File: src/rtl/is_uart_rx_fifo.sv
// Receive buffer behind the UART RX FSM: edge-detected capture of 10-bit words
// into a first-word-fall-through FIFO with sticky overrun, framing-error count and level irq.
module is_uart_rx_fifo #(
  parameter int DEPTH  = 16,
  parameter int THRESH = 8
) (
  input  logic                       clk_i,
  input  logic                       rst_i,
  input  logic                       wr_en_i,
  input  logic [9:0]                 wr_data_i,
  input  logic                       rd_en_i,
  output logic [7:0]                 rd_data_o,
  output logic                       rd_par_o,
  output logic                       rd_ferr_o,
  output logic                       empty_o,
  output logic                       full_o,
  output logic [$clog2(DEPTH):0]     count_o,
  output logic                       ovr_o,
  input  logic                       ovr_clr_i,
  output logic [7:0]                 ferr_cnt_o,
  output logic                       irq_o
);

  localparam int AW = $clog2(DEPTH);
  localparam int CW = AW + 1;

  logic [9:0]    mem [DEPTH];
  logic [AW-1:0] wr_ptr;
  logic [AW-1:0] rd_ptr;
  logic [CW-1:0] count;
  logic [CW-1:0] count_nxt;
  logic          wr_en_p0;
  logic          ovr;
  logic          ovr_nxt;
  logic          irq_p0;
  logic [7:0]    ferr_cnt;
  logic [7:0]    ferr_nxt;
  logic          wr_evt;
  logic          empty;
  logic          full;
  logic          pop;
  logic          push;
  logic          drop;

  // A pop frees a slot in the same edge, so a write to a full FIFO survives when paired with a pop.
  always_comb begin
    wr_evt    = wr_en_i & ~wr_en_p0;
    empty     = (count == '0);
    full      = (count == CW'(DEPTH));
    pop       = rd_en_i & ~empty;
    push      = wr_evt & (~full | pop);
    drop      = wr_evt & full & ~pop;
    count_nxt = count;
    if (push && !pop) begin
      count_nxt = count + CW'(1);
    end else if (pop && !push) begin
      count_nxt = count - CW'(1);
    end
    ovr_nxt = ovr;
    if (drop) begin
      ovr_nxt = 1'b1;
    end else if (ovr_clr_i) begin
      ovr_nxt = 1'b0;
    end
    ferr_nxt = ferr_cnt;
    if (push && wr_data_i[9] && (ferr_cnt != 8'hFF)) begin
      ferr_nxt = ferr_cnt + 8'd1;
    end
  end

  // ---- stage p0: control state, edge-detect copy and registered irq ----
  always_ff @(posedge clk_i) begin
    if (rst_i) begin
      wr_en_p0 <= 1'b1;
      wr_ptr   <= '0;
      rd_ptr   <= '0;
      count    <= '0;
      ovr      <= 1'b0;
      ferr_cnt <= 8'd0;
      irq_p0   <= 1'b0;
    end else begin
      wr_en_p0 <= wr_en_i;
      if (push) begin
        wr_ptr <= wr_ptr + AW'(1);
      end
      if (pop) begin
        rd_ptr <= rd_ptr + AW'(1);
      end
      count    <= count_nxt;
      ovr      <= ovr_nxt;
      ferr_cnt <= ferr_nxt;
      irq_p0   <= (count_nxt >= CW'(THRESH)) | ovr_nxt;
    end
  end

  always_ff @(posedge clk_i) begin
    if (push) begin
      mem[wr_ptr] <= wr_data_i;
    end
  end

  assign rd_data_o  = mem[rd_ptr][7:0];
  assign rd_par_o   = mem[rd_ptr][8];
  assign rd_ferr_o  = mem[rd_ptr][9];
  assign empty_o    = empty;
  assign full_o     = full;
  assign count_o    = count;
  assign ovr_o      = ovr;
  assign ferr_cnt_o = ferr_cnt;
  assign irq_o      = irq_p0;

endmodule

File: config.mk
export PLATFORM = ihp-sg13g2
export DESIGN_NAME = is_uart_rx_fifo
export DESIGN_NICKNAME = d
export VERILOG_FILES = /design/src/rtl/is_uart_rx_fifo.sv
export SDC_FILE = /design/constraint.sdc
export NUM_CORES = 1
export LEC_CHECK = 0
export BUFFER_PORTS_ARGS = -buffer_cell sg13g2_buf_4
export CELL_PAD_IN_SITES_DETAIL_PLACEMENT = 0
export CELL_PAD_IN_SITES_GLOBAL_PLACEMENT = 1
export CORE_UTILIZATION = 58
export CTS_BUF_LIST = sg13g2_buf_8
export DETAILED_ROUTE_END_ITERATION = 8
export GPL_ROUTABILITY_DRIVEN = 0
export PLACE_DENSITY_LB_ADDON = 0.1
export SLEW_MARGIN = 20
export SYNTH_ARGS = -nofsm -noshare
export SYNTH_HDL_FRONTEND = slang
export SYNTH_SLANG_ARGS = --single-unit
export TNS_END_PERCENT = 20
File: constraint.sdc
create_clock -name clk_i -period 3.1 [get_ports clk_i]
set_input_delay 0.465 -clock clk_i [delete_from_list [all_inputs] [get_ports clk_i]]
set_output_delay 0.465 -clock clk_i [all_outputs]
set_load 0.05 [all_outputs]
==> load_flow_metrics.sql, run 1 <==
INSERT INTO impl_metrics (metric_group, metric, value, unit) VALUES
('worst_setup_path', 'timing.setup.critical_path_class', 'flop to output port', ''),
('sta', 'rsz0062_at_grt', 'no', ''),
('worst_setup_path', 'setup.reg_to_reg.worst_slack', '1.21', 'ns'),
('status', 'failed_checks', 'max-fanout violations', ''),
('global_route', 'grt_start_max_net_pins', '17', ''),
('route', 'detailedRoute.firstIterationViolations', '211', ''),
('power', 'peak_supply_drop', '5490', 'µV'),
('cells_and_area', 'number_of_non_filler_instances_in_the_completed_layout', '872', ''),
('power', 'power_switching', '0.00124', 'W'),
('power', 'power_frac_comb', '16.0', '%'),
('global_route', 'globalRouteTotalUtil', '9.05', '%'),
('floorplan', 'core_rows', '43', ''),
('sta', 'timing.final.crit_share', '74.7', '%'),
('worst_setup_path', 'r2r_cells', '7', ''),
('cts', 'tritoncts.num_buffers', '49', ''),
('cts', 'clock_tree.buffer_depth', '3', ''),
('cts', 'clkSinkCount', '188', ''),
('global_route', 'wire_length_of_the_first_global_routing_pass', '41900', 'µm'),
('synthesis', 'ys_seq_area_share', '57.1', '%'),
('power', 'clock_network_power_share', '28.8', '%'),
('cells_and_area', 'share_of_post_route_cells_with_drive_strength_above_1', '12.6', '%'),
('sta', 'clock-skew-final', '0.00580', 'ns'),
('worst_setup_path', 'critical_path.endpoint_type', 'output port', ''),
('synthesis', 'synth_flop_cell', 'dfrbpq_1', ''),
('sta', 'setup_viol_count_final', '0', ''),
('synthesis', 'synth_area_leader_cell', 'dfrbpq_1', ''),
('sta', 'timing.final.crit_period', '2.32', 'ns'),
('placement', 'numPlacedInstances', '819', ''),
('sta', 'totalNegativeSetupSlack', '0', 'ns'),
('worst_setup_path', 'crit_chain', 'buf_2 > buf_1 > mux4_1 > mux4_1 > buf_4', ''),
('cts', 'cts_resized', '0', ''),
('route', 'routed_wl', '27000', 'µm'),
('sta', 'drv_fanout', '1', ''),
('synthesis', 'syn-cell-area', '0.0161', 'mm²'),
('cells_and_area', 'n_antenna_cell', '0', ''),
('worst_setup_path', 'reg2reg_from', 'count_o[1]', ''),
('placement', 'placement.io_buffers', '41', ''),
('power', 'power_density', '338', 'mW/mm²'),
('cells_and_area', 'layout-area-overhead-vs-synth', '17.1', '%'),
('floorplan', 'taps', '0', ''),
('placement', 'post-dp-hpwl', '19900', 'µm'),
('worst_setup_path', 'worstPathMaxFanout', '7', ''),
('route', 'count_of_vias_placed_by_the_detailed_router', '5147', ''),
('global_route', 'grt_antenna_before_repair', '0', ''),
('synthesis', 'syn_area_cell', '27.2', 'µm²'),
('worst_setup_path', 'critical_path.startpoint_type', 'flop', ''),
('worst_setup_path', 'worstPathArrival', '1.85', 'ns'),
('global_route', 'gr-total-overflow', '0', ''),
('route', 'drt_pre_antenna_iters', '4', ''),
('power', 'power_switching_share', '19.4', '%'),
('route', 'avgRoutedWirePerCell', '30.9', 'µm'),
('min_path', 'min_path_cells', '1', ''),
('route', 'viasPerCell', '5.90', ''),
('synthesis', 'number_of_storage_elements_in_the_synthesis_netlist', '188', ''),
('floorplan', 'area_of_the_die', '0.0407', 'mm²'),
('sta', 'finalHoldViolCount', '0', ''),
('cts', 'worst_setup_hold_path_clk_slew', '0.03', 'ns'),
('floorplan', 'chipHeight', '202', 'µm'),
('power', 'pwr-share-seq', '55.2', '%'),
('power', 'finalPower', '0.00638', 'W'),
('min_path', 'timing.hold.worst.start', 'mem[2][1]', ''),
('status', 'status', 'finished with violations', ''),
('worst_setup_path', 'critical-path-max-stage-delay', '0.33', 'ns'),
('cts', 'cts_setup_buffers', '0', ''),
('synthesis', 'synthesis.instances', '594', ''),
('route', 'drc', '0', ''),
('run', 'max_cap_violations', '0', ''),
('worst_setup_path', 'regToRegEndpoint', 'mem[4][1]', ''),
('floorplan', 'io-pin-count', '42', ''),
('sta', 'worstMarginPinSlew', '0.510', 'ns'),
('cts', 'cts_tree', 'built', '');
## power groups by stage
stage          combinational (W)  clock, W  sequential [W]
3_3_place_gp             0.00102         0         0.00355
4_1_cts                  0.00103   0.00185         0.00352
3_5_place_dp             0.00102         0         0.00355
6_report                 0.00102   0.00184         0.00352
2_1_floorplan           0.000792         0         0.00354
5_1_grt                  0.00108   0.00195         0.00354
## worst max-delay path, delay by kind of cell (launching register included)
family                 cells  cell delay (ns)
buffers and inverters      3             0.67
multiplexers               2             0.53
flip-flops                 1             0.33
## stage by stage
step / hold slack (ns) / setup WS [ns]
2_1_floorplan: 0.293 / 1.57
3_3_place_gp: 0.306 / 0.955
3_5_place_dp: 0.310 / 0.910
4_1_cts: 0.297 / 0.749
5_1_grt: 0.290 / 0.676
6_report: 0.314 / 0.785
## sequential cells by signal, summed over array words and instances (netlist names), named ones only
name        cells
irq_o           1
wr_en_p0        1
mem           160
ovr_o           1
rd_ptr          4
count_o         5
wr_ptr          4
ferr_cnt_o      8
## layout by cell type (no fill, tap or decap), types with 2 or more instances in the layout
cell	synthesis	final
nor2b_1	4	4
nor3_1	11	11
nor2_1	23	23
and3_1	2	2
mux2_2	10	10
a21oi_1	12	12
o21ai_1	3	3
buf_4	2	41
nand2b_1	2	2
nor3_2	3	3
and2_1	3	3
mux4_1	50	50
nand3_1	10	10
tiehi	1	188
nand2_1	15	15
nand3b_1	2	2
xor2_1	2	2
mux2_1	150	150
xnor2_1	13	13
inv_1	12	16
nand4_1	5	5
dfrbpq_1	188	188
buf_1	31	55
and4_1	2	2
buf_8	20	49
a221oi_1	2	2
## routing by layer
metal   track usage (%)  vias to the layer above  routed length [µm]
Metal3             14.7                       53               12200
Metal2             22.3                     2370               14400
Metal1                -                     2720                   -
Metal4                0                        4                 374
Metal5                0                        -                  11
## cell type report
cell class                 count  area, µm²  share of cell area [%]
clock buffer                  49       1160                    6.12
clock inverter                 4       21.8                   0.115
inverter                      12       65.3                   0.346
multi-input combinational    334       6080                    32.2
sequential                   188       9210                    48.7
tie                          188       1360                    7.22
timing repair buffer          97       1000                    5.31
## logic make-up (layout without fill, tap and decap cells)
group                  Yosys count  count (layout)  synth area share, %
AO/OA/AOI/OAI                   19              19                 1.19
XOR/XNOR                        15              15                 1.35
buffers and inverters           71             162                 5.24
flip-flops                     188             188                 57.1
multiplexers                   210             210                 29.9
other                            1             188               0.0450
AND/OR/NAND/NOR                 90              90                 5.21
## how the worst max path moves through the flow
stage | end | slack [ns] | depth (start not counted)
after floorplan | rd_data_o[3] | 1.57 | 4
after global placement | mem[13][9] | 0.96 | 8
after detailed placement | mem[3][9] | 0.91 | 8
after CTS | rd_data_o[1] | 0.75 | 5
after global routing | rd_data_o[1] | 0.68 | 5
final | rd_data_o[1] | 0.78 | 5
No activity file was read; power rests on OpenSTA's default activity.
==> inputs of run 2 (changes only) <==
--- a/config.mk
+++ b/config.mk
@@ -8,7 +8,7 @@
 export BUFFER_PORTS_ARGS = -buffer_cell sg13g2_buf_4
 export CELL_PAD_IN_SITES_DETAIL_PLACEMENT = 0
 export CELL_PAD_IN_SITES_GLOBAL_PLACEMENT = 1
-export CORE_UTILIZATION = 58
+export CORE_UTILIZATION = 49
 export CTS_BUF_LIST = sg13g2_buf_8
 export DETAILED_ROUTE_END_ITERATION = 8
 export GPL_ROUTABILITY_DRIVEN = 0
==> constraint.sdc (replaced) <==
create_clock -name clk_i -period 2.1 [get_ports clk_i]
set_input_delay 0.315 -clock clk_i [delete_from_list [all_inputs] [get_ports clk_i]]
set_output_delay 0.315 -clock clk_i [all_outputs]
set_load 0.05 [all_outputs]
==> load_flow_metrics.sql, run 2 (synthesis gave the netlist of run 1 again) <==
INSERT INTO impl_metrics (metric_group, metric, value, unit) VALUES
('status', 'status', 'finished with violations', ''),
('status', 'failed_checks', 'max-fanout violations', ''),
('floorplan', 'area_of_the_die', '0.0469', 'mm²'),
('route', 'metal3RoutedLength', '12600', 'µm'),
('cts', 'cts_tree', 'built', ''),
('cells_and_area', 'num-nets-final', '902', ''),
('global_route', 'grt_antenna_before_repair', '0', ''),
('route', 'route.layer.metal2.wl', '14000', 'µm'),
('worst_setup_path', 'timing.setup.critical_path_class', 'flop to output port', ''),
('placement', 'placement.io_buffers', '41', ''),
('sta', 'rsz0062_at_grt', 'no', ''),
('cts', 'cts_setup_buffers', '0', ''),
('worst_setup_path', 'regToRegEndpoint', 'mem[9][4]', ''),
('cells_and_area', 'number_of_flip_flops_under_the_largest_register_name', '160', ''),
('route', 'drt_pre_antenna_iters', '4', ''),
('floorplan', 'taps', '0', ''),
('cts', 'clkSinkCount', '188', ''),
('cells_and_area', 'ff_latch_area', '0.00921', 'mm²'),
('cts', 'tritoncts.num_buffers', '49', ''),
('cts', 'ctsRootBufferMaster', 'buf_8', ''),
('cts', 'worst_setup_hold_path_clk_slew', '0.03', 'ns'),
('worst_setup_path', 'crit_path_end', 'rd_ferr_o', ''),
('worst_setup_path', 'worstPathArrival', '1.59', 'ns'),
('sta', 'drv_fanout', '1', ''),
('route', 'metal4RoutedLength', '446', 'µm'),
('cells_and_area', 'final_cell_mix', 'dfrbpq_1 (188), tiehi (188), mux2_1 (150)', ''),
('floorplan', 'design.core.area', '0.0321', 'mm²'),
('global_route', 'globalRouteTotalUtil', '7.81', '%'),
('global_route', 'first_global_vias', '5768', ''),
('cells_and_area', 'final_core_utilization', '59.5', '%'),
('sta', 'max_clock_freq', '0.525', 'GHz'),
('cells_and_area', 'top_register', 'mem', ''),
('global_route', 'gr-total-overflow', '0', ''),
('worst_setup_path', 'r2r_cells', '6', ''),
('route', 'detailedRoute.firstIterationViolations', '205', ''),
('floorplan', 'die_width', '216', 'µm'),
('cts', 'insertion_delay', '0.31', 'ns'),
('cells_and_area', 'n_antenna_cell', '0', ''),
('worst_setup_path', 'critical_path.startpoint_type', 'flop', ''),
('global_route', 'wire_length_of_the_first_global_routing_pass', '41800', 'µm'),
('route', 'viasPerCell', '5.88', ''),
('placement', 'post-dp-hpwl', '19900', 'µm'),
('route', 'postRouteAntennaNets', '0', ''),
('floorplan', 'io-pin-count', '42', ''),
('floorplan', 'chipHeight', '216', 'µm'),
('power', 'finalPower', '0.00945', 'W'),
('sta', 'timing.final.crit_share', '90.7', '%'),
('power', 'peak_supply_drop', '3520', 'µV'),
('sta', 'totalNegativeSetupSlack', '0', 'ns'),
('power', 'power_density', '494', 'mW/mm²'),
('worst_setup_path', 'critical_path.endpoint_type', 'output port', ''),
('sta', 'timing.final.crit_period', '1.90', 'ns'),
('cells_and_area', 'share_of_post_route_cells_with_drive_strength_above_1', '13.8', '%'),
('cells_and_area', 'fillers', '1563', ''),
('global_route', 'grt_start_max_net_pins', '17', ''),
('sta', 'clock-skew-final', '0.00331', 'ns'),
('route', 'routed_wl', '27100', 'µm'),
('sta', 'worstMarginPinSlew', '0.453', 'ns'),
('worst_setup_path', 'setup.reg_to_reg.worst_slack', '0.52', 'ns'),
('power', 'cellLeakagePower', '937', 'nW'),
('route', 'drc', '0', ''),
('cts', 'cts_hold_buf', '0', ''),
('worst_setup_path', 'worstPathMaxFanout', '8', ''),
('cts', 'h-tree-depth', '5', ''),
('route', 'top_layer_reached_by_signal_wires', 'Metal4', ''),
('cells_and_area', 'area_of_the_multi_input_gates', '0.00608', 'mm²'),
('sta', 'drv_slew', '0', ''),
('sta', 'finalHoldViolCount', '0', ''),
('worst_setup_path', 'reg2reg_from', 'wr_en_p0', ''),
('cells_and_area', 'layout-area-overhead-vs-synth', '18.5', '%'),
('min_path', 'holdCritPathClass', 'input pin to flop', ''),
('run', 'max_cap_violations', '0', ''),
('route', 'count_of_vias_placed_by_the_detailed_router', '5223', ''),
('worst_setup_path', 'cp_data_required_time', '1.78', 'ns'),
('route', 'avgRoutedWirePerCell', '30.4', 'µm'),
('floorplan', 'core_rows', '47', ''),
('floorplan', 'floorplan.initialDensity', '50.2', '%'),
('cts', 'clock_tree.buffer_depth', '3', ''),
('cts', 'cts_resized', '0', ''),
('sta', 'slew_headroom', '81.9', '%'),
('sta', 'setup_viol_count_final', '0', '');
run 2: how the worst min path moves through the flow:
| stage | cells after the start | slack [ns] | endpoint | from |
|---|---|---|---|---|
| 2_1_floorplan | 2 | 0.29 | flop | rd_ptr[3] |
| 3_3_place_gp | 2 | 0.31 | rd_ptr[3] | rd_ptr[3] |
| 3_5_place_dp | 1 | 0.31 | mem[12][2] | mem[12][2] |
| 4_1_cts | 2 | 0.16 | flop | rst_i |
| 5_1_grt | 2 | 0.16 | rd_ptr[0] | rst_i |
| 6_report | 2 | 0.17 | rd_ptr[0] | rst_i |
run 2: worst max-delay path: stages, from the launching register on:
cell and delay [ns]:
dfrbpq_1 0.40, buf_4 0.26, buf_1 0.12, mux4_1 0.17, mux4_1 0.21, buf_4 0.12
run 2: power by group:
| group | total, W | internal (W) | switching [W] |
|---|---|---|---|
| Sequential | 0.00521 | 0.00509 | 0.000129 |
| Clock | 0.00272 | 0.00171 | 0.00101 |
| Combinational | 0.00152 | 0.000825 | 0.000694 |
| Total | 0.00945 | 0.00762 | 0.00183 |
run 2: layout make-up:
type	count	share of cell area (%)
inverter	12	0.341
multi-input combinational	334	31.8
clock inverter	4	0.114
tie	188	7.13
clock buffer	49	6.04
timing repair buffer	114	6.46
sequential	188	48.1
run 2: per-stage QoR:
stage               setup WS [ns]  std cells  instance area (µm²)  hold slack, ns
CTS                         0.160        889                19100           0.157
floorplan                   0.687        781                17500           0.293
detailed placement          0.356        836                18000           0.310
global route               0.0769        889                19100           0.157
global placement            0.423        836                18000           0.307
finish                      0.196        889                19100           0.174
run 2: per-layer routing:
layer | GRT usage, % | vias up
Metal1 | - | 2760
Metal5 | 0 | -
Metal4 | 0.140 | 0
Metal3 | 13.0 | 91
Metal2 | 18.7 | 2372
==> inputs of run 3 (changes only) <==
--- a/config.mk
+++ b/config.mk
@@ -6,13 +6,11 @@
 export NUM_CORES = 1
 export LEC_CHECK = 0
 export BUFFER_PORTS_ARGS = -buffer_cell sg13g2_buf_4
-export CELL_PAD_IN_SITES_DETAIL_PLACEMENT = 0
-export CELL_PAD_IN_SITES_GLOBAL_PLACEMENT = 1
-export CORE_UTILIZATION = 49
+export CORE_UTILIZATION = 56
 export CTS_BUF_LIST = sg13g2_buf_8
 export DETAILED_ROUTE_END_ITERATION = 8
 export GPL_ROUTABILITY_DRIVEN = 0
-export PLACE_DENSITY_LB_ADDON = 0.1
+export PLACE_DENSITY = 0.8
 export SLEW_MARGIN = 20
 export SYNTH_ARGS = -nofsm -noshare
 export SYNTH_HDL_FRONTEND = slang
==> load_flow_metrics.sql, run 3 (synthesis gave the netlist of run 1 again) <==
INSERT INTO impl_metrics (metric_group, metric, value, unit) VALUES
('power', 'cellLeakagePower', '704', 'nW'),
('floorplan', 'taps', '0', ''),
('route', 'postRouteAntennaNets', '0', ''),
('floorplan', 'design.core.area', '0.0282', 'mm²'),
('worst_setup_path', 'timing.setup.critical_path_class', 'flop to output port', ''),
('sta', 'timing.final.crit_period', '1.86', 'ns'),
('power', 'power_switching', '0.00184', 'W'),
('worst_setup_path', 'critical_path.endpoint_type', 'output port', ''),
('cells_and_area', 'number_of_flip_flops_under_the_largest_register_name', '160', ''),
('route', 'count_of_vias_placed_by_the_detailed_router', '5178', ''),
('cts', 'h-tree-depth', '5', ''),
('cells_and_area', 'final_core_utilization', '67.5', '%'),
('sta', 'worstMarginPinSlew', '0.388', 'ns'),
('floorplan', 'area_of_the_die', '0.0419', 'mm²'),
('placement', 'numPlacedInstances', '830', ''),
('cells_and_area', 'n_antenna_cell', '0', ''),
('worst_setup_path', 'critical_path.startpoint_type', 'flop', ''),
('sta', 'drv_slew', '0', ''),
('status', 'status', 'finished with violations', ''),
('floorplan', 'die_width', '205', 'µm'),
('floorplan', 'floorplan.initialDensity', '57.3', '%'),
('sta', 'max_clock_freq', '0.536', 'GHz'),
('power', 'power_density', '497', 'mW/mm²'),
('cts', 'clock_tree.buffer_depth', '3', ''),
('cells_and_area', 'num-nets-final', '896', ''),
('route', 'avgRoutedWirePerCell', '29.6', 'µm'),
('worst_setup_path', 'worstPathArrival', '1.55', 'ns'),
('min_path', 'holdCritPathClass', 'input pin to flop', ''),
('floorplan', 'chipHeight', '205', 'µm'),
('sta', 'clock-skew-final', '0.0122', 'ns'),
('global_route', 'grt_antenna_before_repair', '0', ''),
('global_route', 'grt_start_max_net_pins', '17', ''),
('global_route', 'wire_length_of_the_first_global_routing_pass', '40400', 'µm'),
('placement', 'post-dp-hpwl', '19800', 'µm'),
('sta', 'totalNegativeSetupSlack', '0', 'ns'),
('cts', 'cts_tree', 'built', ''),
('sta', 'setup_viol_count_final', '0', ''),
('sta', 'timing.final.crit_share', '88.8', '%'),
('cts', 'cts_hold_buf', '0', ''),
('floorplan', 'io-pin-count', '42', ''),
('cts', 'tritoncts.num_buffers', '49', ''),
('min_path', 'min_path_cells', '2', ''),
('cts', 'worst_setup_hold_path_clk_slew', '0.03', 'ns'),
('cts', 'ctsRootBufferMaster', 'buf_8', ''),
('cells_and_area', 'most_common_cell_after_layout_fill_and_taps_aside', 'tiehi', ''),
('cts', 'insertion_delay', '0.31', 'ns'),
('global_route', 'first_global_vias', '5782', ''),
('power', 'peak_supply_drop', '4760', 'µV'),
('route', 'routed_wl', '26100', 'µm'),
('worst_setup_path', 'cp_data_required_time', '1.78', 'ns'),
('cells_and_area', 'share_of_post_route_cells_with_drive_strength_above_1', '14.2', '%'),
('run', 'max_cap_violations', '0', ''),
('power', 'internal_power', '0.00762', 'W'),
('cells_and_area', 'fillers', '1211', ''),
('power', 'pwr-share-seq', '55.1', '%'),
('cells_and_area', 'final_cell_mix', 'tiehi (188), dfrbpq_1 (187), mux2_1 (150)', ''),
('route', 'viasPerCell', '5.86', ''),
('power', 'power_switching_share', '19.4', '%'),
('global_route', 'globalRouteTotalUtil', '8.43', '%'),
('cells_and_area', 'number_of_non_filler_instances_in_the_completed_layout', '883', ''),
('power', 'clock_network_power_share', '28.6', '%'),
('route', 'drc', '0', ''),
('route', 'drt_pre_antenna_iters', '4', ''),
('global_route', 'gr-total-overflow', '0', ''),
('sta', 'slew_headroom', '84.5', '%'),
('cts', 'cts_setup_buffers', '0', ''),
('cts', 'clkSinkCount', '188', ''),
('sta', 'finalHoldViolCount', '0', ''),
('worst_setup_path', 'worstPathMaxFanout', '8', ''),
('sta', 'drv_fanout', '1', ''),
('floorplan', 'core_rows', '44', ''),
('status', 'failed_checks', 'max-fanout violations', ''),
('cells_and_area', 'top_register', 'mem', ''),
('sta', 'rsz0062_at_grt', 'no', ''),
('route', 'detailedRoute.firstIterationViolations', '264', ''),
('power', 'power_frac_comb', '16.4', '%'),
('placement', 'placement.io_buffers', '41', ''),
('cells_and_area', 'layout-area-overhead-vs-synth', '17.9', '%'),
('worst_setup_path', 'r2r_cells', '6', '');
[run 3: cell types whose count changed in the layout (fill, tap and decap cells not counted), sizes merged]
cell,previous run,this run
buf,163,157
[run 3: per-layer routing]
layer | wire length, µm | share of wire (%) | GRT usage (%) | vias to the layer above
Metal4 | 326 | 1.2 | 0.106 | 3
Metal2 | 14000 | 54 | 20.8 | 2375
Metal3 | 11700 | 45 | 13.6 | 58
Metal1 | - | - | - | 2742
Metal5 | 5 | 0.019 | 0 | -
[run 3: metrics by stage]
stage          worst slack, ns  area (µm²)  total power, W  hold slack, ns
2_1_floorplan            0.687       17500         0.00639           0.293
3_5_place_dp             0.319       17900         0.00681           0.307
6_report                 0.235       19000         0.00946           0.151
4_1_cts                 0.0396       19000         0.00949           0.133
5_1_grt                 0.0649       19000         0.00973          0.0909
3_3_place_gp             0.403       17900         0.00677           0.301
[run 3: path summary, 6_finish.rpt]
check / start / endpoint / slack, ns
hold / removal: rst_i / ferr_cnt_o[7] / 0.15
setup / recovery: flop / rd_data_o[7] / 0.24
hold reg to reg: ferr_cnt_o[7] / ferr_cnt_o[7] / 0.31
setup reg to reg: count_o[4] / mem[1][8] / 0.50
[run 3: final cells by class]
type                    count  area [µm²]  area share (%)
clock buffers              49        1160            6.07
clock inverters             4        21.8           0.114
inverters                  12        65.3           0.343
multi-input cells         334        6080            31.9
flip-flops and latches    188        9210            48.4
tie cells                 188        1360            7.17
repair buffers            108        1140            5.99
[run 3: repair_timing]
action | in CTS | in global routing
resized for setup | 0 | 3
endpoints found under the setup margin | 0 | 7
hold endpoints to repair | 0 | 0
[run 3: power by group through the flow]
stage | registers (W) | logic, W | clock network, W
detailed placement | 0.00525 | 0.00156 | 0
floorplan | 0.00522 | 0.00117 | 0
global route | 0.00522 | 0.00164 | 0.00286
finish | 0.00521 | 0.00155 | 0.00270
global placement | 0.00524 | 0.00153 | 0
CTS | 0.00521 | 0.00156 | 0.00272
[run 3: critical path: stages (launching register included)]
cell	delay, ns
dfrbpq_1	0.33
buf_2	0.27
mux4_1	0.31
mux4_1	0.21
buf_4	0.11
